Note: the PDK is modified. The flow below ran on ASAP7 with modified .lib files, in which the cells' delays, pin capacitances and power were randomly rescaled. The results are therefore not those of the original ASAP7. The other PDK files (.lef, .gds, wire RC) are unchanged.

`src/rtl/mem_req_ctrl.sv`:
```
// mem_req_ctrl
//   Host-side request controller in front of a single-port memory
//   (EN=1 write, EN=0 read). One request is in flight at a time:
//   accept -> drive memory -> return a single response beat that the
//   host may stall. Reads that never see Valid_out within TIMEOUT
//   cycles of waiting return an error. Completed writes, good reads
//   and timed-out reads are tallied in saturating counters.
//
// Ports
//   CLK, RST          rising-edge clock, asynchronous active-low reset
//   req_*             host request channel (valid/ready handshake)
//   rsp_*             host response channel (valid/ready handshake)
//   mem_data_in       memory Data_in   (registered)
//   mem_address       memory Address   (registered)
//   mem_en            memory EN        (1 = write)
//   mem_data_out      memory Data_out
//   mem_valid_out     memory Valid_out (read data valid)
//   wr_count, rd_count, err_count  saturating statistics
module mem_req_ctrl #(
  parameter int DATA_WIDTH = 32,
  parameter int ADDR_WIDTH = 4,
  parameter int TIMEOUT    = 8,
  parameter int CNT_WIDTH  = 16
) (
  input  logic                  CLK,
  input  logic                  RST,
  input  logic                  req_valid,
  output logic                  req_ready,
  input  logic                  req_wr,
  input  logic [ADDR_WIDTH-1:0] req_addr,
  input  logic [DATA_WIDTH-1:0] req_wdata,
  output logic                  rsp_valid,
  input  logic                  rsp_ready,
  output logic                  rsp_wr,
  output logic                  rsp_err,
  output logic [DATA_WIDTH-1:0] rsp_rdata,
  output logic [DATA_WIDTH-1:0] mem_data_in,
  output logic [ADDR_WIDTH-1:0] mem_address,
  output logic                  mem_en,
  input  logic [DATA_WIDTH-1:0] mem_data_out,
  input  logic                  mem_valid_out,
  output logic [CNT_WIDTH-1:0]  wr_count,
  output logic [CNT_WIDTH-1:0]  rd_count,
  output logic [CNT_WIDTH-1:0]  err_count
);

  // The wait counter only has to reach TIMEOUT-1, and TIMEOUT <= 255.
  localparam logic [7:0] TIMEOUT_LAST = 8'(TIMEOUT - 1);

  typedef enum logic [2:0] {
    IDLE    = 3'd0,
    WRITE   = 3'd1,
    READ    = 3'd2,
    WAIT_RD = 3'd3,
    RESP    = 3'd4
  } state_t;

  state_t                  state_reg, state_next;
  logic                    cmd_wr_reg;
  logic [ADDR_WIDTH-1:0]   mem_address_reg;
  logic [DATA_WIDTH-1:0]   mem_data_in_reg;
  logic [7:0]              timer_reg;
  logic                    rsp_wr_reg;
  logic                    rsp_err_reg;
  logic [DATA_WIDTH-1:0]   rsp_rdata_reg;
  logic                    rsp_handshake;
  logic                    timeout_hit;
  logic [2:0]              cnt_inc;

  assign rsp_handshake = (state_reg == RESP) && rsp_ready;
  assign timeout_hit   = (timer_reg == TIMEOUT_LAST);

  // ---------------------------------------------------------------
  // FSM: state register
  // ---------------------------------------------------------------
  always_ff @(posedge CLK or negedge RST) begin
    if (!RST) begin
      state_reg <= IDLE;
    end else begin
      state_reg <= state_next;
    end
  end

  // ---------------------------------------------------------------
  // FSM: next-state logic
  // ---------------------------------------------------------------
  always_comb begin
    state_next = state_reg;
    case (state_reg)
      IDLE:    if (req_valid) state_next = req_wr ? WRITE : READ;
      WRITE:   state_next = RESP;
      READ:    state_next = WAIT_RD;
      WAIT_RD: if (mem_valid_out || timeout_hit) state_next = RESP;
      RESP:    if (rsp_ready) state_next = IDLE;
      default: state_next = IDLE;
    endcase
  end

  // ---------------------------------------------------------------
  // FSM: state-decoded outputs
  // ---------------------------------------------------------------
  always_comb begin
    req_ready = 1'b0;
    mem_en    = 1'b0;
    rsp_valid = 1'b0;
    case (state_reg)
      IDLE:    req_ready = 1'b1;
      WRITE:   mem_en    = 1'b1;
      RESP:    rsp_valid = 1'b1;
      default: ;
    endcase
  end

  // ---------------------------------------------------------------
  // Command, memory-side and response registers
  // ---------------------------------------------------------------
  // The memory address/data registers double as the command latch, so
  // they are loaded on the accept edge and are already valid during
  // the WRITE/READ cycle that follows.
  always_ff @(posedge CLK or negedge RST) begin
    if (!RST) begin
      cmd_wr_reg      <= 1'b0;
      mem_address_reg <= '0;
      mem_data_in_reg <= '0;
      timer_reg       <= '0;
      rsp_wr_reg      <= 1'b0;
      rsp_err_reg     <= 1'b0;
      rsp_rdata_reg   <= '0;
    end else begin
      case (state_reg)
        IDLE: begin
          if (req_valid) begin
            cmd_wr_reg      <= req_wr;
            mem_address_reg <= req_addr;
            mem_data_in_reg <= req_wdata;
          end
        end
        WRITE: begin
          rsp_wr_reg    <= cmd_wr_reg;
          rsp_err_reg   <= 1'b0;
          rsp_rdata_reg <= '0;
        end
        READ: begin
          timer_reg <= '0;
        end
        WAIT_RD: begin
          if (mem_valid_out) begin
            rsp_wr_reg    <= 1'b0;
            rsp_err_reg   <= 1'b0;
            rsp_rdata_reg <= mem_data_out;
          end else if (timeout_hit) begin
            rsp_wr_reg    <= 1'b0;
            rsp_err_reg   <= 1'b1;
            rsp_rdata_reg <= '0;
          end else begin
            timer_reg <= timer_reg + 8'd1;
          end
        end
        RESP: begin
          // Response is held until accepted, then cleared so a stale
          // beat never lingers on the bus.
          if (rsp_ready) begin
            rsp_wr_reg    <= 1'b0;
            rsp_err_reg   <= 1'b0;
            rsp_rdata_reg <= '0;
          end
        end
        default: ;
      endcase
    end
  end

  assign mem_address = mem_address_reg;
  assign mem_data_in = mem_data_in_reg;
  assign rsp_wr      = rsp_wr_reg;
  assign rsp_err     = rsp_err_reg;
  assign rsp_rdata   = rsp_rdata_reg;

  // ---------------------------------------------------------------
  // Statistics: exactly one counter bumps per response handshake.
  //   index 0 = writes, 1 = good reads, 2 = timed-out reads
  // ---------------------------------------------------------------
  assign cnt_inc[0] = rsp_handshake &&  rsp_wr_reg;
  assign cnt_inc[1] = rsp_handshake && !rsp_wr_reg && !rsp_err_reg;
  assign cnt_inc[2] = rsp_handshake && !rsp_wr_reg &&  rsp_err_reg;

  genvar gi;
  generate
    for (gi = 0; gi < 3; gi++) begin : g_cnt
      logic [CNT_WIDTH-1:0] count_reg;
      always_ff @(posedge CLK or negedge RST) begin
        if (!RST) begin
          count_reg <= '0;
        end else if (cnt_inc[gi] && (count_reg != {CNT_WIDTH{1'b1}})) begin
          count_reg <= count_reg + 1'b1;
        end
      end
    end
  endgenerate

  assign wr_count  = g_cnt[0].count_reg;
  assign rd_count  = g_cnt[1].count_reg;
  assign err_count = g_cnt[2].count_reg;

endmodule

```
`config.mk`:
```
export PLATFORM = asap7
export DESIGN_NAME = mem_req_ctrl
export DESIGN_NICKNAME = d
export VERILOG_FILES = /design/src/rtl/mem_req_ctrl.sv
export SDC_FILE = /design/constraint.sdc
export NUM_CORES = 1
export LEC_CHECK = 0
export BUFFER_PORTS_ARGS = -buffer_cell BUFx2_ASAP7_75t_R
export CAP_MARGIN = 20
export CORE_MARGIN = 1
export CORE_UTILIZATION = 30
export CORNER = TC
export DETAILED_ROUTE_END_ITERATION = 8
export PLACE_DENSITY = 0.55
export SETUP_SLACK_MARGIN = 15.0
export SLEW_MARGIN = 20
export SYNTH_ARGS = -nofsm -noshare
export SYNTH_HDL_FRONTEND = slang
export SYNTH_SLANG_ARGS = --single-unit
export TC_NLDM_LIB_FILES = /design/modified/asap7sc7p5t_AO_RVT_TT_nldm_211120.lib /design/modified/asap7sc7p5t_INVBUF_RVT_TT_nldm_220122.lib /design/modified/asap7sc7p5t_OA_RVT_TT_nldm_211120.lib /design/modified/asap7sc7p5t_SIMPLE_RVT_TT_nldm_211120.lib /design/modified/asap7sc7p5t_SEQ_RVT_TT_nldm_220123.lib
```
`constraint.sdc`:
```
# times in ps, capacitances in fF
create_clock -name CLK -period 330 [get_ports CLK]
set_clock_uncertainty 15 [all_clocks]
set_input_delay 49.5 -clock CLK [delete_from_list [all_inputs] [get_ports CLK]]
set_output_delay 49.5 -clock CLK [all_outputs]
set_load 1 [all_outputs]
```
`asap7_excerpts/config.mk`:
```
# From asap7/config.mk (excerpt)
# The design's config.mk overrides what is set with ?=.
export DONT_USE_CELLS          = *x1p*_ASAP7* *xp*_ASAP7*
export DONT_USE_CELLS          += SDF* ICG*
export IO_PLACER_H             ?= M4
export IO_PLACER_V             ?= M5
export PLACE_DENSITY ?= 0.60
export MIN_ROUTING_LAYER       ?= M2
export MIN_CLK_ROUTING_LAYER   ?= M4
export MAX_ROUTING_LAYER       ?= M7
```
`asap7_excerpts/tech.lef`:
```
# From asap7/lef/asap7_tech_1x_201209.lef (excerpt)
LAYER M1
  TYPE ROUTING ;
  DIRECTION VERTICAL ;
  PITCH 0.036 ;
  WIDTH 0.018 ;
END M1
LAYER M2
  TYPE ROUTING ;
  DIRECTION HORIZONTAL ;
  WIDTH 0.018 ;
  PITCH 0.045 0.036 ;
END M2
LAYER M3
  TYPE ROUTING ;
  DIRECTION VERTICAL ;
  PITCH 0.036 ;
  WIDTH 0.018 ;
END M3
LAYER M4
  TYPE ROUTING ;
  DIRECTION HORIZONTAL ;
  PITCH 0.048 ;
  WIDTH 0.024 ;
END M4
LAYER M5
  TYPE ROUTING ;
  DIRECTION VERTICAL ;
  PITCH 0.048 ;
  WIDTH 0.024 ;
END M5
LAYER M6
  TYPE ROUTING ;
  DIRECTION HORIZONTAL ;
  PITCH 0.064 ;
  WIDTH 0.032 ;
END M6
LAYER M7
  TYPE ROUTING ;
  DIRECTION VERTICAL ;
  PITCH 0.064 ;
  WIDTH 0.032 ;
  TYPE ROUTING ;
  DIRECTION VERTICAL ;
END M7
# From asap7/lef/asap7sc7p5t_28_R_1x_220121a.lef (excerpt)
SITE asap7sc7p5t
  CLASS CORE ;
  SIZE 0.054 BY 0.270 ;
END asap7sc7p5t
```
`asap7_excerpts/setRC.tcl`:
```
# From asap7/setRC.tcl (excerpt)
# Resistance in kohm and capacitance in fF, per um of wire. Final timing uses extracted values instead.
set_layer_rc -layer M2 -resistance 4.62311E-02 -capacitance 1.84542E-01
set_layer_rc -layer M3 -resistance 3.63251E-02 -capacitance 1.53955E-01
set_layer_rc -layer M4 -resistance 2.03083E-02 -capacitance 1.89434E-01
set_layer_rc -layer M5 -resistance 1.93005E-02 -capacitance 1.71593E-01
set_layer_rc -layer M6 -resistance 1.18619E-02 -capacitance 1.76146E-01
set_layer_rc -layer M7 -resistance 1.25311E-02 -capacitance 1.47030E-01
set_wire_rc -signal -resistance 3.23151E-02 -capacitance 1.73323E-01
set_wire_rc -clock -resistance 5.13971E-02 -capacitance 1.44549E-01
```
`asap7_excerpts/modified/cells.lib`:
```
/* modified .lib (not the original values) */
/* Excerpt of the modified library that the flow read. It holds, for a selection of cell families,
   the type with the most total area after synthesis (run 1). Some cells of the worst setup path
   after synthesis (run 1) are included. Some of that path's arcs have their delay table, with only
   the index points near the path's slews and loads. Of an arc's conditions, only those that set its
   delay on the path are kept. Further tables are examples, with their first few index points only.
   All files have the units and conditions of the first. Other cells, attributes and tables are
   omitted. */
/* /design/modified/asap7sc7p5t_AO_RVT_TT_nldm_211120.lib (modified) */
library (asap7sc7p5t_AO_RVT_TT_nldm_211120) {
  delay_model : table_lookup;
  capacitive_load_unit (1,ff);
  leakage_power_unit : "1pW";
  time_unit : "1ps";
  voltage_unit : "1V";
  nom_voltage : 0.7;
  lu_table_template (delay_template_7x7_x1) {
    variable_1 : input_net_transition;
    variable_2 : total_output_net_capacitance;
  }
  cell (AO21x1_ASAP7_75t_R) {
    area : 0.08748;
    leakage_power () {
      value : 69.1598;
    }
    pin (Y) {
      direction : output;
      function : "(A1 * A2) + (B)";
    }
    pin (A1) {
      direction : input;
      capacitance : 0.767314;
      rise_capacitance : 0.767314;
      fall_capacitance : 0.755521;
    }
    pin (A2) {
      direction : input;
      capacitance : 0.786628;
      rise_capacitance : 0.786628;
      fall_capacitance : 0.786062;
    }
    pin (B) {
      direction : input;
      capacitance : 0.787617;
      rise_capacitance : 0.779024;
      fall_capacitance : 0.787617;
    }
  }
  cell (AO32x1_ASAP7_75t_R) {
    area : 0.11664;
    pin (Y) {
      direction : output;
      function : "(A1 * A2 * A3) + (B1 * B2)";
      timing () {
        related_pin : "A3";
        timing_sense : positive_unate;
        timing_type : combinational;
        when : "(A1 * A2 * B1 * !B2)";
        cell_fall (delay_template_7x7_x1) {
          index_1 ("10, 20, 40, 80");
          index_2 ("0.72, 1.44");
          values ( \
            "38.1301, 42.325", \
            "41.3826, 45.5879", \
            "47.6799, 51.8879", \
            "57.8763, 62.301" \
          );
        }
      }
    }
    pin (A1) {
      direction : input;
      capacitance : 0.693311;
      rise_capacitance : 0.687945;
      fall_capacitance : 0.693311;
    }
    pin (A2) {
      direction : input;
      capacitance : 0.575283;
      rise_capacitance : 0.575283;
      fall_capacitance : 0.570191;
    }
    pin (A3) {
      direction : input;
      capacitance : 0.642151;
      rise_capacitance : 0.642151;
      fall_capacitance : 0.63625;
    }
    pin (B1) {
      direction : input;
      capacitance : 0.61141;
      rise_capacitance : 0.61141;
      fall_capacitance : 0.611391;
    }
    pin (B2) {
      direction : input;
      capacitance : 0.553564;
      rise_capacitance : 0.553564;
      fall_capacitance : 0.545754;
    }
  }
}
/* /design/modified/asap7sc7p5t_INVBUF_RVT_TT_nldm_220122.lib (modified) */
library (asap7sc7p5t_INVBUF_RVT_TT_nldm_211120) {
  lu_table_template (delay_template_7x7_x1) {
    variable_1 : input_net_transition;
    variable_2 : total_output_net_capacitance;
  }
  power_lut_template (power_template_7x7_x1) {
    variable_1 : input_transition_time;
    variable_2 : total_output_net_capacitance;
  }
  cell (BUFx2_ASAP7_75t_R) {
    area : 0.0729;
    leakage_power () {
      value : 94.1339;
    }
    pin (Y) {
      direction : output;
      function : "A";
      timing () {
        related_pin : "A";
        timing_sense : positive_unate;
        timing_type : combinational;
        cell_fall (delay_template_7x7_x1) {
          index_1 ("10, 20, 40, 80");
          index_2 ("2.88, 5.76, 11.52, 23.04");
          values ( \
            "27.8696, 34.1857, 45.8002, 68.4436", \
            "32.1829, 38.4186, 50.1554, 72.7877", \
            "40.1059, 46.4468, 58.1081, 80.6396", \
            "51.0536, 57.721, 69.5081, 92.235" \
          );
        }
      }
    }
    pin (A) {
      direction : input;
      capacitance : 0.646478;
      rise_capacitance : 0.646478;
      fall_capacitance : 0.646418;
    }
  }
  cell (INVx1_ASAP7_75t_R) {
    area : 0.04374;
    leakage_power () {
      value : 51.6704;
    }
    pin (Y) {
      direction : output;
      function : "!A";
      timing () {
        related_pin : "A";
        timing_sense : negative_unate;
        timing_type : combinational;
        cell_rise (delay_template_7x7_x1) {
          index_1 ("5, 10, 20");
          index_2 ("0.72, 1.44, 2.88");
          values ( \
            "5.80201, 8.26665, 13.0834", \
            "7.30746, 9.75736, 14.5428", \
            "9.73829, 12.8256, 17.7783" \
          );
        }
      }
      internal_power () {
        related_pin : "A";
        rise_power (power_template_7x7_x1) {
          index_1 ("5, 10, 20");
          index_2 ("0.72, 1.44, 2.88");
          values ( \
            "0.0826717, 0.0848348, 0.0862961", \
            "0.0790412, 0.0810818, 0.0817068", \
            "0.0777682, 0.0790582, 0.0816224" \
          );
        }
      }
    }
    pin (A) {
      direction : input;
      capacitance : 0.650924;
      rise_capacitance : 0.650924;
      fall_capacitance : 0.650629;
    }
  }
}
/* /design/modified/asap7sc7p5t_OA_RVT_TT_nldm_211120.lib (modified) */
library (asap7sc7p5t_OA_RVT_TT_nldm_211120) {
  lu_table_template (delay_template_7x7_x1) {
    variable_1 : input_net_transition;
    variable_2 : total_output_net_capacitance;
  }
  cell (OAI21x1_ASAP7_75t_R) {
    area : 0.11664;
    leakage_power () {
      value : 96.6586;
    }
    pin (Y) {
      direction : output;
      function : "(!A1 * !A2) + (!B)";
      timing () {
        related_pin : "B";
        timing_sense : negative_unate;
        timing_type : combinational;
        when : "(!A1 * A2)";
        cell_rise (delay_template_7x7_x1) {
          index_1 ("20, 40");
          index_2 ("0.72, 1.44");
          values ( \
            "8.95376, 10.9261", \
            "11.9106, 14.7205" \
          );
        }
      }
    }
    pin (A1) {
      direction : input;
      capacitance : 1.53511;
      rise_capacitance : 1.53511;
      fall_capacitance : 1.51393;
    }
    pin (A2) {
      direction : input;
      capacitance : 1.31445;
      rise_capacitance : 1.31445;
      fall_capacitance : 1.31434;
    }
    pin (B) {
      direction : input;
      capacitance : 1.72595;
      rise_capacitance : 1.723;
      fall_capacitance : 1.72595;
    }
  }
}
/* /design/modified/asap7sc7p5t_SIMPLE_RVT_TT_nldm_211120.lib (modified) */
library (asap7sc7p5t_SIMPLE_RVT_TT_nldm_211120) {
  lu_table_template (delay_template_7x7_x1) {
    variable_1 : input_net_transition;
    variable_2 : total_output_net_capacitance;
  }
  power_lut_template (power_template_7x7_x1) {
    variable_1 : input_transition_time;
    variable_2 : total_output_net_capacitance;
  }
  cell (AND2x2_ASAP7_75t_R) {
    area : 0.08748;
    leakage_power () {
      value : 148.288;
    }
    pin (Y) {
      direction : output;
      function : "(A * B)";
    }
    pin (A) {
      direction : input;
      capacitance : 0.536492;
      rise_capacitance : 0.536492;
      fall_capacitance : 0.521814;
    }
    pin (B) {
      direction : input;
      capacitance : 0.584217;
      rise_capacitance : 0.583888;
      fall_capacitance : 0.584217;
    }
  }
  cell (AND5x1_ASAP7_75t_R) {
    area : 0.11664;
    pin (Y) {
      direction : output;
      function : "(A * B * C * D * E)";
      timing () {
        related_pin : "C";
        timing_sense : positive_unate;
        timing_type : combinational;
        cell_rise (delay_template_7x7_x1) {
          index_1 ("10, 20, 40");
          index_2 ("5.76, 11.52");
          values ( \
            "61.353, 85.3637", \
            "63.333, 87.3393", \
            "67.0106, 91.0395" \
          );
        }
      }
    }
    pin (A) {
      direction : input;
      capacitance : 0.572154;
      rise_capacitance : 0.570033;
      fall_capacitance : 0.572154;
    }
    pin (B) {
      direction : input;
      capacitance : 0.519105;
      rise_capacitance : 0.519105;
      fall_capacitance : 0.507248;
    }
    pin (C) {
      direction : input;
      capacitance : 0.518075;
      rise_capacitance : 0.518075;
      fall_capacitance : 0.504923;
    }
    pin (D) {
      direction : input;
      capacitance : 0.519672;
      rise_capacitance : 0.519672;
      fall_capacitance : 0.505346;
    }
    pin (E) {
      direction : input;
      capacitance : 0.560577;
      rise_capacitance : 0.560577;
      fall_capacitance : 0.545138;
    }
  }
  cell (NAND2x1_ASAP7_75t_R) {
    area : 0.08748;
    leakage_power () {
      value : 86.6737;
    }
    pin (Y) {
      direction : output;
      function : "(!A) + (!B)";
      timing () {
        related_pin : "B";
        timing_sense : negative_unate;
        timing_type : combinational;
        cell_fall (delay_template_7x7_x1) {
          index_1 ("20, 40");
          index_2 ("2.88, 5.76");
          values ( \
            "17.9232, 26.2455", \
            "23.3988, 33.0822" \
          );
        }
      }
    }
    pin (A) {
      direction : input;
      capacitance : 1.22783;
      rise_capacitance : 1.22783;
      fall_capacitance : 1.18292;
    }
    pin (B) {
      direction : input;
      capacitance : 1.22801;
      rise_capacitance : 1.22617;
      fall_capacitance : 1.22801;
    }
  }
  cell (NOR2x1_ASAP7_75t_R) {
    area : 0.08748;
    leakage_power () {
      value : 48.4171;
    }
    pin (Y) {
      direction : output;
      function : "(!A * !B)";
      timing () {
        related_pin : "A";
        timing_sense : negative_unate;
        timing_type : combinational;
        cell_rise (delay_template_7x7_x1) {
          index_1 ("5, 10");
          index_2 ("0.72, 1.44, 2.88");
          values ( \
            "8.26157, 10.759, 15.6791", \
            "9.60001, 12.1172, 17.0628" \
          );
        }
      }
    }
    pin (A) {
      direction : input;
      capacitance : 0.971319;
      rise_capacitance : 0.934831;
      fall_capacitance : 0.971319;
    }
    pin (B) {
      direction : input;
      capacitance : 0.986665;
      rise_capacitance : 0.986665;
      fall_capacitance : 0.984269;
    }
  }
  cell (OR4x1_ASAP7_75t_R) {
    area : 0.10206;
    leakage_power () {
      value : 55.0727;
    }
    pin (Y) {
      direction : output;
      function : "(A) + (B) + (C) + (D)";
      timing () {
        related_pin : "D";
        timing_sense : positive_unate;
        timing_type : combinational;
        cell_fall (delay_template_7x7_x1) {
          index_1 ("10, 20, 40");
          index_2 ("0.72, 1.44, 2.88");
          values ( \
            "36.5541, 40.4905, 46.8905", \
            "38.3625, 42.3193, 48.7185", \
            "41.6724, 45.6175, 51.9844" \
          );
        }
      }
    }
    pin (A) {
      direction : input;
      capacitance : 0.655793;
      rise_capacitance : 0.655793;
      fall_capacitance : 0.651748;
    }
    pin (B) {
      direction : input;
      capacitance : 0.60704;
      rise_capacitance : 0.595181;
      fall_capacitance : 0.60704;
    }
    pin (C) {
      direction : input;
      capacitance : 0.602555;
      rise_capacitance : 0.590732;
      fall_capacitance : 0.602555;
    }
    pin (D) {
      direction : input;
      capacitance : 0.623955;
      rise_capacitance : 0.610271;
      fall_capacitance : 0.623955;
    }
  }
  cell (TIEHIx1_ASAP7_75t_R) {
    area : 0.04374;
    leakage_power () {
      value : 0.666393;
    }
    pin (H) {
      direction : output;
      function : "1";
    }
  }
  cell (XNOR2x2_ASAP7_75t_R) {
    area : 0.16038;
    leakage_power () {
      value : 243.633;
    }
    pin (Y) {
      direction : output;
      function : "(A * B) + (!A * !B)";
      timing () {
        related_pin : "A";
        timing_sense : positive_unate;
        timing_type : combinational;
        when : "B";
        cell_rise (delay_template_7x7_x1) {
          index_1 ("5, 10, 20");
          index_2 ("1.44, 2.88, 5.76");
          values ( \
            "27.0364, 31.5991, 39.4349", \
            "28.4619, 33.024, 40.8613", \
            "31.2375, 35.7845, 43.5927" \
          );
        }
      }
      internal_power () {
        related_pin : "B";
        when : "!A";
        rise_power (power_template_7x7_x1) {
          index_1 ("5, 10");
          index_2 ("1.44, 2.88");
          values ( \
            "0.543557, 0.552257", \
            "0.539163, 0.547502" \
          );
        }
      }
    }
    pin (A) {
      direction : input;
      capacitance : 1.3909;
      rise_capacitance : 1.3848;
      fall_capacitance : 1.3909;
    }
    pin (B) {
      direction : input;
      capacitance : 1.3447;
      rise_capacitance : 1.3447;
      fall_capacitance : 1.19515;
    }
  }
}
/* /design/modified/asap7sc7p5t_SEQ_RVT_TT_nldm_220123.lib (modified) */
library (asap7sc7p5t_SEQ_RVT_TT_nldm_220123) {
  lu_table_template (delay_template_7x7) {
    variable_1 : input_net_transition;
    variable_2 : total_output_net_capacitance;
  }
  power_lut_template (passive_power_template_7x1) {
    variable_1 : input_transition_time;
  }
  cell (DFFASRHQNx1_ASAP7_75t_R) {
    area : 0.37908;
    leakage_power () {
      value : 187.561;
    }
    pin (QN) {
      direction : output;
      function : "IQN";
      timing () {
        related_pin : "CLK";
        timing_sense : non_unate;
        timing_type : rising_edge;
        cell_rise (delay_template_7x7) {
          index_1 ("5, 10, 20");
          index_2 ("2.88, 5.76, 11.52");
          values ( \
            "56.5514, 68.8246, 89.9467", \
            "58.0554, 70.3294, 91.4518", \
            "60.9817, 73.2514, 94.3915" \
          );
        }
      }
    }
    pin (CLK) {
      direction : input;
      capacitance : 0.657317;
      rise_capacitance : 0.657317;
      fall_capacitance : 0.654756;
      internal_power () {
        when : "(!D * !RESETN * !SETN * !QN)";
        rise_power (passive_power_template_7x1) {
          index_1 ("5, 10, 20");
          values ( \
            "0.250993, 0.248262, 0.243674" \
          );
        }
      }
    }
    pin (D) {
      direction : input;
      capacitance : 0.797584;
      rise_capacitance : 0.797584;
      fall_capacitance : 0.793432;
    }
    pin (RESETN) {
      direction : input;
      capacitance : 1.0505;
      rise_capacitance : 1.0505;
      fall_capacitance : 1.047;
    }
    pin (SETN) {
      direction : input;
      capacitance : 1.53282;
      rise_capacitance : 1.52968;
      fall_capacitance : 1.53282;
    }
    ff (IQN,IQNN) {
      clear : "!SETN";
      clocked_on : "CLK";
      next_state : "!D";
      preset : "!RESETN";
    }
  }
}
```
The following results are with the modified .lib, not the original.
# Word level (Yosys, flattened, before mapping)
# Index checks and enable logic that the tools add are counted.
[word_totals]
regBits = 130
out_inout_bits = 121
inputBits = 74
[classes]
n_mux = 22
eq_ne = 14
n_addsub = 4
n_reduce_logical = 18
[op_table]
columns = ["op", "n"]
rows = [
  ["$mux 32", 3],
  ["$pmux 32 s3", 1],
  ["$add 16x1->16 const B", 3],
  ["$ne 16x16->1 const B", 3],
  ["$mux 8", 2],
  ["$pmux 8 s2", 1],
  ["$pmux 3 s5", 1],
  ["$ne 2x2->1 const B", 5],
  ["$mux 3", 3],
  ["$reduce_and 3->1", 3],
  ["$add 8x1->8 const B", 1],
  ["$eq 8x3->1 const B", 1],
  ["$logic_and 1x1->1", 8],
  ["$mux 1", 8],
  ["$eq 3x2->1 const B", 2],
  ["$pmux 1 s3", 2],
  ["$eq 3x1->1 const B", 1],
  ["$eq 3x3->1 const B", 1],
  ["$logic_not 3->1", 1],
  ["$ne 3x3->1 const B", 1],
  ["$reduce_bool 3->1", 1],
  ["$logic_not 1->1", 2],
  ["$mux 2", 1],
  ["$reduce_and 2->1", 1],
  ["other kinds (2)", 2],
]

# Logic depth before layout (Yosys ltp)
# Gate-level depths: netlist (run 1).
[depth]
depth_word = 5
mapped_depth = 7
mapped_depth_nobuf = 5

# Worst setup path before layout (run 1)
# Ideal clock, no wire load.
[synth_path]
path_type = "reg2reg"
startpoint = "register timer_reg[4]"
endpoint = "register rsp_wr_reg (netlist: rsp_wr)"
t_required_ps = 290.5
arrival_ps = 299.9
period_less_slack_ps = 339.4
stages_incl_launch_ff = 8
setup_slack_ps = -9.4
path_cell_list = "DFFASRHQNx1 AND5x1 NAND2x1 AO32x1 BUFx2 BUFx2 OR4x1 OAI21x1"
[synth_via]
elab_chain_cells = 3
[synth_rtl]
columns = ["item", "line", "rtl"]
rows = [
  ["start, declared", "62", "logic [7:0] timer_reg;"],
  ["start signal, assigned", "156", "timer_reg <= timer_reg + 8'd1;"],
  ["$eq 8x3->1", "71", "assign timeout_hit = (timer_reg == TIMEOUT_LAST);"],
  ["$ne 3x3->1 (no line)", "--", ""],
  ["$reduce_and 3->1 (no line)", "--", ""],
  ["end signal, assigned", "139", "rsp_wr_reg <= cmd_wr_reg;"],
  ["end, declared", "63", "logic rsp_wr_reg;"],
]
# No other way between the ends.
# A chain may end at the register's enable or synchronous reset.

# Worst setup path after layout (run 1)
[layout_path]
startpoint = "register state_reg[0]"
endpoint = "register g_cnt[1].count_reg[14] (netlist: rd_count[14])"
[layout_via]
elab_chain_cells = 5
[layout_rtl]
columns = ["item", "line", "rtl"]
rows = [
  ["start, declared", "58", "state_t state_reg, state_next;"],
  ["start signal, assigned", "80", "state_reg <= state_next;"],
  ["$eq 3x3->1", "70", "assign rsp_handshake = (state_reg == RESP) && rsp_ready;"],
  ["$logic_and 1x1->1", "70", ""],
  ["$logic_and 1x1->1 (2 in a row)", "184", "assign cnt_inc[1] = rsp_handshake && !rsp_wr_reg && !rsp_err_reg;"],
  ["$logic_and 1x1->1", "194", "end else if (cnt_inc[gi] && (count_reg != {CNT_WIDTH{1'b1}})) begin"],
  ["end signal, assigned", "195", "count_reg <= count_reg + 1'b1;"],
  ["end, declared", "190", "logic [CNT_WIDTH-1:0] count_reg;"],
]
# No other way between the ends.

# Cells and area after synthesis (run 1), for the excerpt's cell types
[synth_cells_by_type]
columns = ["cell", "n", "total_area_um2"]
rows = [
  ["DFFASRHQNx1", 130, 49.280],
  ["INVx1", 138, 6.036],
  ["XNOR2x2", 31, 4.972],
  ["AO21x1", 55, 4.811],
  ["NOR2x1", 49, 4.287],
  ["AO32x1", 34, 3.966],
  ["OR4x1", 25, 2.552],
  ["BUFx2", 20, 1.458],
  ["OAI21x1", 10, 1.166],
  ["NAND2x1", 12, 1.050],
  ["AND2x2", 10, 0.875],
  ["AND5x1", 2, 0.233],
  ["TIEHIx1", 1, 0.044],
  ["other types (12)", 64, 6.780],
  ["total", 581, 87.509],
]

# Worst setup path after synthesis (run 1), arc by arc
# Ideal clock, no wire load.
[synth_path_start]
path_type = "reg2reg"
launch_clk_at_ps = 0.0
[synth_arcs]
columns = ["cell", "pins", "edge_in_out", "input_slew_ps", "fanout", "output_load_fF", "arc_delay_ps"]
rows = [
  ["DFFASRHQNx1", "CLK->QN", "rise->rise", 0.0, 5, 3.23, 56.5],
  ["AND5x1", "C->Y", "rise->rise", 36.7, 1, 1.23, 47.5],
  ["NAND2x1", "B->Y", "rise->fall", 21.6, 4, 3.21, 19.3],
  ["AO32x1", "A3->Y", "fall->fall", 25.4, 1, 0.65, 42.7],
  ["BUFx2", "A->Y", "fall->fall", 14.0, 9, 5.61, 35.6],
  ["BUFx2", "A->Y", "fall->fall", 27.8, 10, 6.71, 43.5],
  ["OR4x1", "D->Y", "fall->fall", 32.4, 1, 1.73, 45.6],
  ["OAI21x1", "B->Y", "fall->rise", 20.5, 1, 0.80, 9.2],
]
[synth_path_end]
arrival_ps = 299.9
t_required_ps = 290.5
setup_slack_ps = -9.4

The following results are with the modified .lib, not the original.
==> run metrics, run 1 <==
status finished with violations; failing checks negative setup slack; Top cell by count, worst path OR4x1; worst-margin pin slew 166 ps; Area Overhead vs Synth 58.0%; IO Pins 195; P_leak 77.2 nW; commonest non-fill, non-tap cell in the layout BUFx2; PortBufs 194; share of the synthesized area in the top cell type 0.563; DR WL M4 197 um; clock sink count 130; P_int 0.00120 W; top routing layer used M5; fin crit period 338 ps; register area share after synthesis 0.563; max cap viols 0; Crit. End Element register; ys async rst share 1.00; Initial Util 0.307; DR vias/cell 5.78; logic gate share of total power 0.438; Final period util 1.03; htree depth 4; cell area power density 14,500 nW/um^2; Final Hold Viols 0; hold slack 6.10 ps; Largest stage delay, worst path 72 ps; FMAX 2950 MHz; M3 wire len 1140 um; Final setup viols 4; total wire length 2300 um; worst hold path class input port to register; Final Worst Setup Slack -8.43 ps; Net Sw Power 0.000801 W; Slowest-stage cell, CP DFFASRHQNx1; die width 19.1 um; clk root buf BUFx4; Crit path required time 410 ps; sw frac 0.399; CP max FO 6; DRT Pass-1 Iters 3; Avg Cell Area, Syn 0.151 um^2; core footprint 285 um^2; Clk Latency, worst-skew pair 115 ps; TritonCTS buffer count 17; CTS max path bufs 2; share of cells above drive strength 1 0.478; Slew Limit Headroom 0.483; crit path kind register to register; Post-synth top flop DFFASRHQNx1; commonest non-fill, non-tap cells in the layout 405 x BUFx2, 135 x INVx1, 130 x DFFASRHQNx1, 130 x TIEHIx1, 56 x BUFx3; ANT nets after route 0; Post-DP HPWL 1540 um; Yosys reg bits 130; WHS Path Cells 5; Buffers & Inverters on Critical Path 1; mapped cell area 87.5 um^2; Area contributors post-synth DFFASRHQNx1 56%, INVx1 6.9%, XNOR2x2 5.7%; TritonCTS clock tree done; CP Launch Type register; GP Congestion 0.530; Slew Viols, Final 0; Routed wire per std cell 1.74 um; Crit path arrival time 418 ps; Worst-path clk slew 23 ps; worst vdd ir 5.56 mV; Yosys top cell by area DFFASRHQNx1; Syn Inst Count 581; Final Cell Area 138 um^2; Final Power 0.00200 W; grt ovf 0; Synth warnings 1; clock network power share 0.247; Seq pwr share 0.315; post-route setup TNS -20.1 ps; WL M2 825 um; vias in the first global route 7,309; RSZ-0062 raised after global routing yes; first-pass GRT wire length 3530 um; Critical Path Stages 6; largest net degree at the start of global routing 48; CP Cell Sequence NAND2x1, BUFx6f, OR4x1, OR5x1, OR4x1, XNOR2x2; DRC viols 0; Nets 1,261; Place WS 9.18 ps; row cnt 62; CP delay by family, top simple AND/OR/NAND/NOR gates; n_diodes 0; Die ar. 364 um^2; Worst R2R Path Depth 6; synth unique cells 25; die height 19.1 um; Iteration-0 DRC Markers 131; gr usage total 0.0761; Placement Cell Area 114 um^2; via count 7,649
==> what timing repair did <==
item | CTS | global route
hold buffers | 217 | 0
setup buffers | 8 | 13
gates cloned | 2 | 1
hold endpoints to repair | 128 | 0
pin swaps | 40 | 22
setup endpoints to repair | 50 | 87
==> stage by stage <==
| stage | util | std cells |
|---|---|---|
| floorplan | - | 710 |
| global placement | 0.399 | 1051 |
| detailed placement | 0.399 | 1051 |
| CTS | 0.479 | 1310 |
| global route | 0.486 | 1324 |
| finish | 0.486 | 1324 |
==> cell usage after synthesis, drive strengths merged, types with 4 or more instances <==
| library cell | count |
|---|---|
| AND3 | 10 |
| BUF | 20 |
| OAI21 | 10 |
| AO21 | 55 |
| NAND2 | 12 |
| XNOR2 | 33 |
| OR3 | 21 |
| NOR2 | 49 |
| AND4 | 4 |
| AO32 | 34 |
| AND2 | 10 |
| OR4 | 25 |
| OR5 | 9 |
| INV | 138 |
| OA21 | 7 |
| NOR3 | 4 |
| DFFASRHQN | 130 |
==> logic make-up after synthesis <==
family          count (synthesis)  synth area share
compound gates                109             0.126
other cells                     1          0.000500
buf+inv                       158            0.0856
flops                         130             0.563
xor+xnor                       33            0.0608
simple gates                  150             0.163
==> final cells by class <==
| cell class | count | area, um^2 |
|---|---|---|
| well taps | 124 | 3.62 |
| repair buffers | 478 | 37.1 |
| inverters | 138 | 6.09 |
| flip-flops and latches | 130 | 49.3 |
| tie cells | 130 | 5.69 |
| clock inverters | 15 | 1.97 |
| multi-input cells | 292 | 31.1 |
| fillers | 1486 | 146 |
| clock buffers | 17 | 3.37 |
==> worst reg2reg max path, stage delays in order (launching register included) <==
cell and delay (ps):
DFFASRHQNx1 72, NAND2x1 25, BUFx6f 29, OR4x1 46, OR5x1 47, OR4x1 45, XNOR2x2 41
==> power groups by stage <==
stage                     clock network (W)  logic, W  registers [W]
after floorplan                           0  0.000422       0.000647
after global placement                    0  0.000692       0.000645
after detailed placement                  0  0.000694       0.000646
after CTS                          0.000505  0.000847       0.000631
after global routing               0.000519  0.000923       0.000640
final                              0.000495  0.000877       0.000632
==> final timing paths <==
kind,to,slack [ps],from
max,rd_count[14],-8,state_reg[0]
min,rsp_err,6,mem_valid_out
max reg2reg,rd_count[14],-8,state_reg[0]
min reg2reg,wr_count[15],38,wr_count[15]
max in group asynchronous,mem_data_in[13],208,RST
min in group asynchronous,wr_count[10],9,RST
==> metal layers <==
metal  vias to the layer above  GRT usage
M1                        2983          -
M2                        4118      0.161
M3                         419      0.155
M4                         129     0.0242
M5                           0     0.0326
M6                           0          0
M7                           -          0
Note: power is estimated with default switching activity, not from simulation.
==> run 2, diff against run 1 <==
--- a/config.mk
+++ b/config.mk
@@ -12,4 +12,6 @@
 export CORNER = TC
+export CTS_CLUSTER_DIAMETER = 25
 export DETAILED_ROUTE_END_ITERATION = 8
 export PLACE_DENSITY = 0.55
+export REMOVE_ABC_BUFFERS = 1
 export SETUP_SLACK_MARGIN = 15.0
--- a/constraint.sdc
+++ b/constraint.sdc
@@ -5,2 +5,2 @@
 set_output_delay 49.5 -clock CLK [all_outputs]
-set_load 1 [all_outputs]
+set_load 10 [all_outputs]
The following results are with the modified .lib, not the original.
==> run 2 against run 1 <==
  * Wire length shrank 3.7%
  * Sequential power is essentially flat
  * Critical path depth grew 1
  * Combinational power grew 63%
  * Die area is the same
  * Sequential share of layout area shrank 1.1 points
  * Sequential cell count is the same
  * The flow still finishes with violations (negative setup slack)
  * Clock-buffer cell count grew 1
  * Cell count grew 1.8%
  * Register-to-register slack is essentially flat
  * Clock power grew 1%
==> run metrics, run 2 (synthesis results as in run 1) <==
TritonCTS clock tree done (unchanged); die height 19.1 um (unchanged); cell area power density 18,000 nW/um^2 (was 14,500 nW/um^2); Final Hold Viols 0 (unchanged); Iteration-0 DRC Markers 137 (was 131); sw frac 0.501 (was 0.399); post-route setup TNS -50.5 ps (was -20.1 ps); Crit. End Element register (unchanged); Final Util 0.501 (was 0.486); core footprint 285 um^2 (unchanged); Worst-path clk slew 22 ps (was 23 ps); total wire length 2210 um (was 2300 um); worst hold path class input port to register (unchanged); row cnt 62 (unchanged); DRT Pass-1 Iters 3 (unchanged); via count 7,767 (was 7,649); crit path kind register to register (unchanged); htree depth 4 (unchanged); commonest non-fill, non-tap cells in the layout 361 x BUFx2, 130 x DFFASRHQNx1, 130 x TIEHIx1, 126 x INVx1, 100 x BUFx3 (was 405 x BUFx2, 135 x INVx1, 130 x DFFASRHQNx1, 130 x TIEHIx1, 56 x BUFx3); logic gate share of total power 0.557 (was 0.438); M3 wire len 1080 um (was 1140 um); Slew Viols, Final 0 (unchanged); routing usage on M3 0.150 (was 0.155); Final Non-Filler Cells 1,348 (was 1,324); RSZ-0062 raised after global routing yes (unchanged); failing checks negative setup slack (unchanged); Final setup viols 14 (was 4); P_leak 83.7 nW (was 77.2 nW); Seq pwr share 0.247 (was 0.315); fin crit period 340 ps (was 338 ps); DR vias/cell 5.76 (was 5.78); FMAX 2940 MHz (was 2950 MHz); DRC viols 0 (unchanged); Routed wire per std cell 1.64 um (was 1.74 um); Final period util 1.03 (about the same); grt ovf 0 (unchanged); Die ar. 364 um^2 (unchanged); GP Congestion 0.523 (was 0.530); commonest non-fill, non-tap cell in the layout BUFx2 (unchanged); Initial Util 0.307 (unchanged); Crit path arrival time 419 ps (was 418 ps); WL M2 840 um (was 825 um); GR peak layer M2 (unchanged); M4 GRT Util 0.0262 (was 0.0242); share of cells above drive strength 1 0.497 (was 0.478); worst vdd ir 7.37 mV (was 5.56 mV); GR Util M2 0.162 (was 0.161); TritonCTS buffer count 17 (unchanged); vias in the first global route 7,384 (was 7,309); Nets 1,285 (was 1,261); clk root buf BUFx4 (unchanged); CTS max path bufs 2 (unchanged); Crit path required time 409 ps (was 410 ps); Slew Limit Headroom 0.588 (was 0.483); Net Sw Power 0.00129 W (was 0.000801 W); Area Overhead vs Synth 63.0% (was 58.0%); PortBufs 194 (unchanged); ANT nets after route 0 (unchanged); Post-DP HPWL 1520 um (was 1540 um); P_int 0.00128 W (was 0.00120 W); clock network power share 0.196 (was 0.247); worst-margin pin slew 132 ps (was 166 ps); Inst Count DP 1,054 (was 1,051); first-pass GRT wire length 3510 um (was 3530 um); status finished with violations (unchanged); CP Launch Type register (unchanged); Final Worst Setup Slack -9.62 ps (was -8.43 ps); Clk Latency, worst-skew pair 115 ps (about the same); clock sink count 130 (unchanged); largest net degree at the start of global routing 44 (was 48); hold slack 4.04 ps (was 6.10 ps); n_diodes 0 (unchanged); die width 19.1 um (unchanged); DR WL M4 179 um (was 197 um); IO Pins 195 (unchanged); gr usage total 0.0748 (was 0.0761); CP max FO 6 (unchanged); max cap viols 0 (unchanged)
[run 2: worst max-delay path, cell delays in order, from the launching register on]
cell and delay, ps:
DFFASRHQNx1 73, BUFx3 37, AND3x4 29, NAND2x1 14, AO32x2 60, BUFx3 35
BUFx6f 22, AO32x1 33
[run 2: per-stage QoR]
| stage | setup slack, ps | instance area [um^2] | power (W) |
|---|---|---|---|
| 5_1_grt | -16.5 | 143 | 0.00264 |
| 3_3_place_gp | 6.65 | 114 | 0.00182 |
| 3_5_place_dp | 6.19 | 114 | 0.00183 |
| 4_1_cts | -5.15 | 139 | 0.00251 |
| 2_1_floorplan | -183 | 91.7 | 0.00151 |
| 6_report | -9.62 | 143 | 0.00256 |
[run 2: metal layers]
metal | vias up | part of all wire
M1 | 3031 | -
M2 | 4196 | 0.38
M3 | 420 | 0.49
M4 | 120 | 0.081
M5 | 0 | 0.051
M6 | 0 | 0
M7 | - | 0
[run 2: path summary, 6_finish.rpt]
kind | from | to | slack [ps] | depth (start not counted)
max in group asynchronous | RST | mem_data_in[8] | 210 | 5
worst min register to register | rd_count[14] | rd_count[15] | 35 | 1
worst min-delay path | req_wr | cmd_wr_reg | 4 | 4
worst max register to register | state_reg[0] | rsp_rdata[21] | -10 | 7
min in group asynchronous | RST | timer_reg[3] | 16 | 5
worst max-delay path | state_reg[0] | rsp_rdata[21] | -10 | 7
[run 2: repair_timing]
item | CTS | global route
endpoints found under the setup margin | 50 | 107
setup buffers | 23 | 22
pin swaps | 53 | 30
hold endpoints to repair | 116 | 0
gates cloned | 0 | 3
hold buffers | 214 | 0
[run 2: final cells by class]
class	count	area [um^2]
multi-input cells	292	31.1
fillers	1450	142
inverters	138	6.25
well taps	124	3.62
tie cells	130	5.69
clock buffers	18	3.47
repair buffers	502	41.3
clock inverters	14	1.91
flip-flops and latches	130	49.3
[run 2: power by group through the flow]
stage	registers (W)	logic (W)	clock network [W]
after floorplan	0.000650	0.000863	0
after global placement	0.000645	0.00118	0
after detailed placement	0.000648	0.00118	0
after CTS	0.000633	0.00136	0.000508
after global routing	0.000641	0.00148	0.000524
final	0.000633	0.00143	0.000502
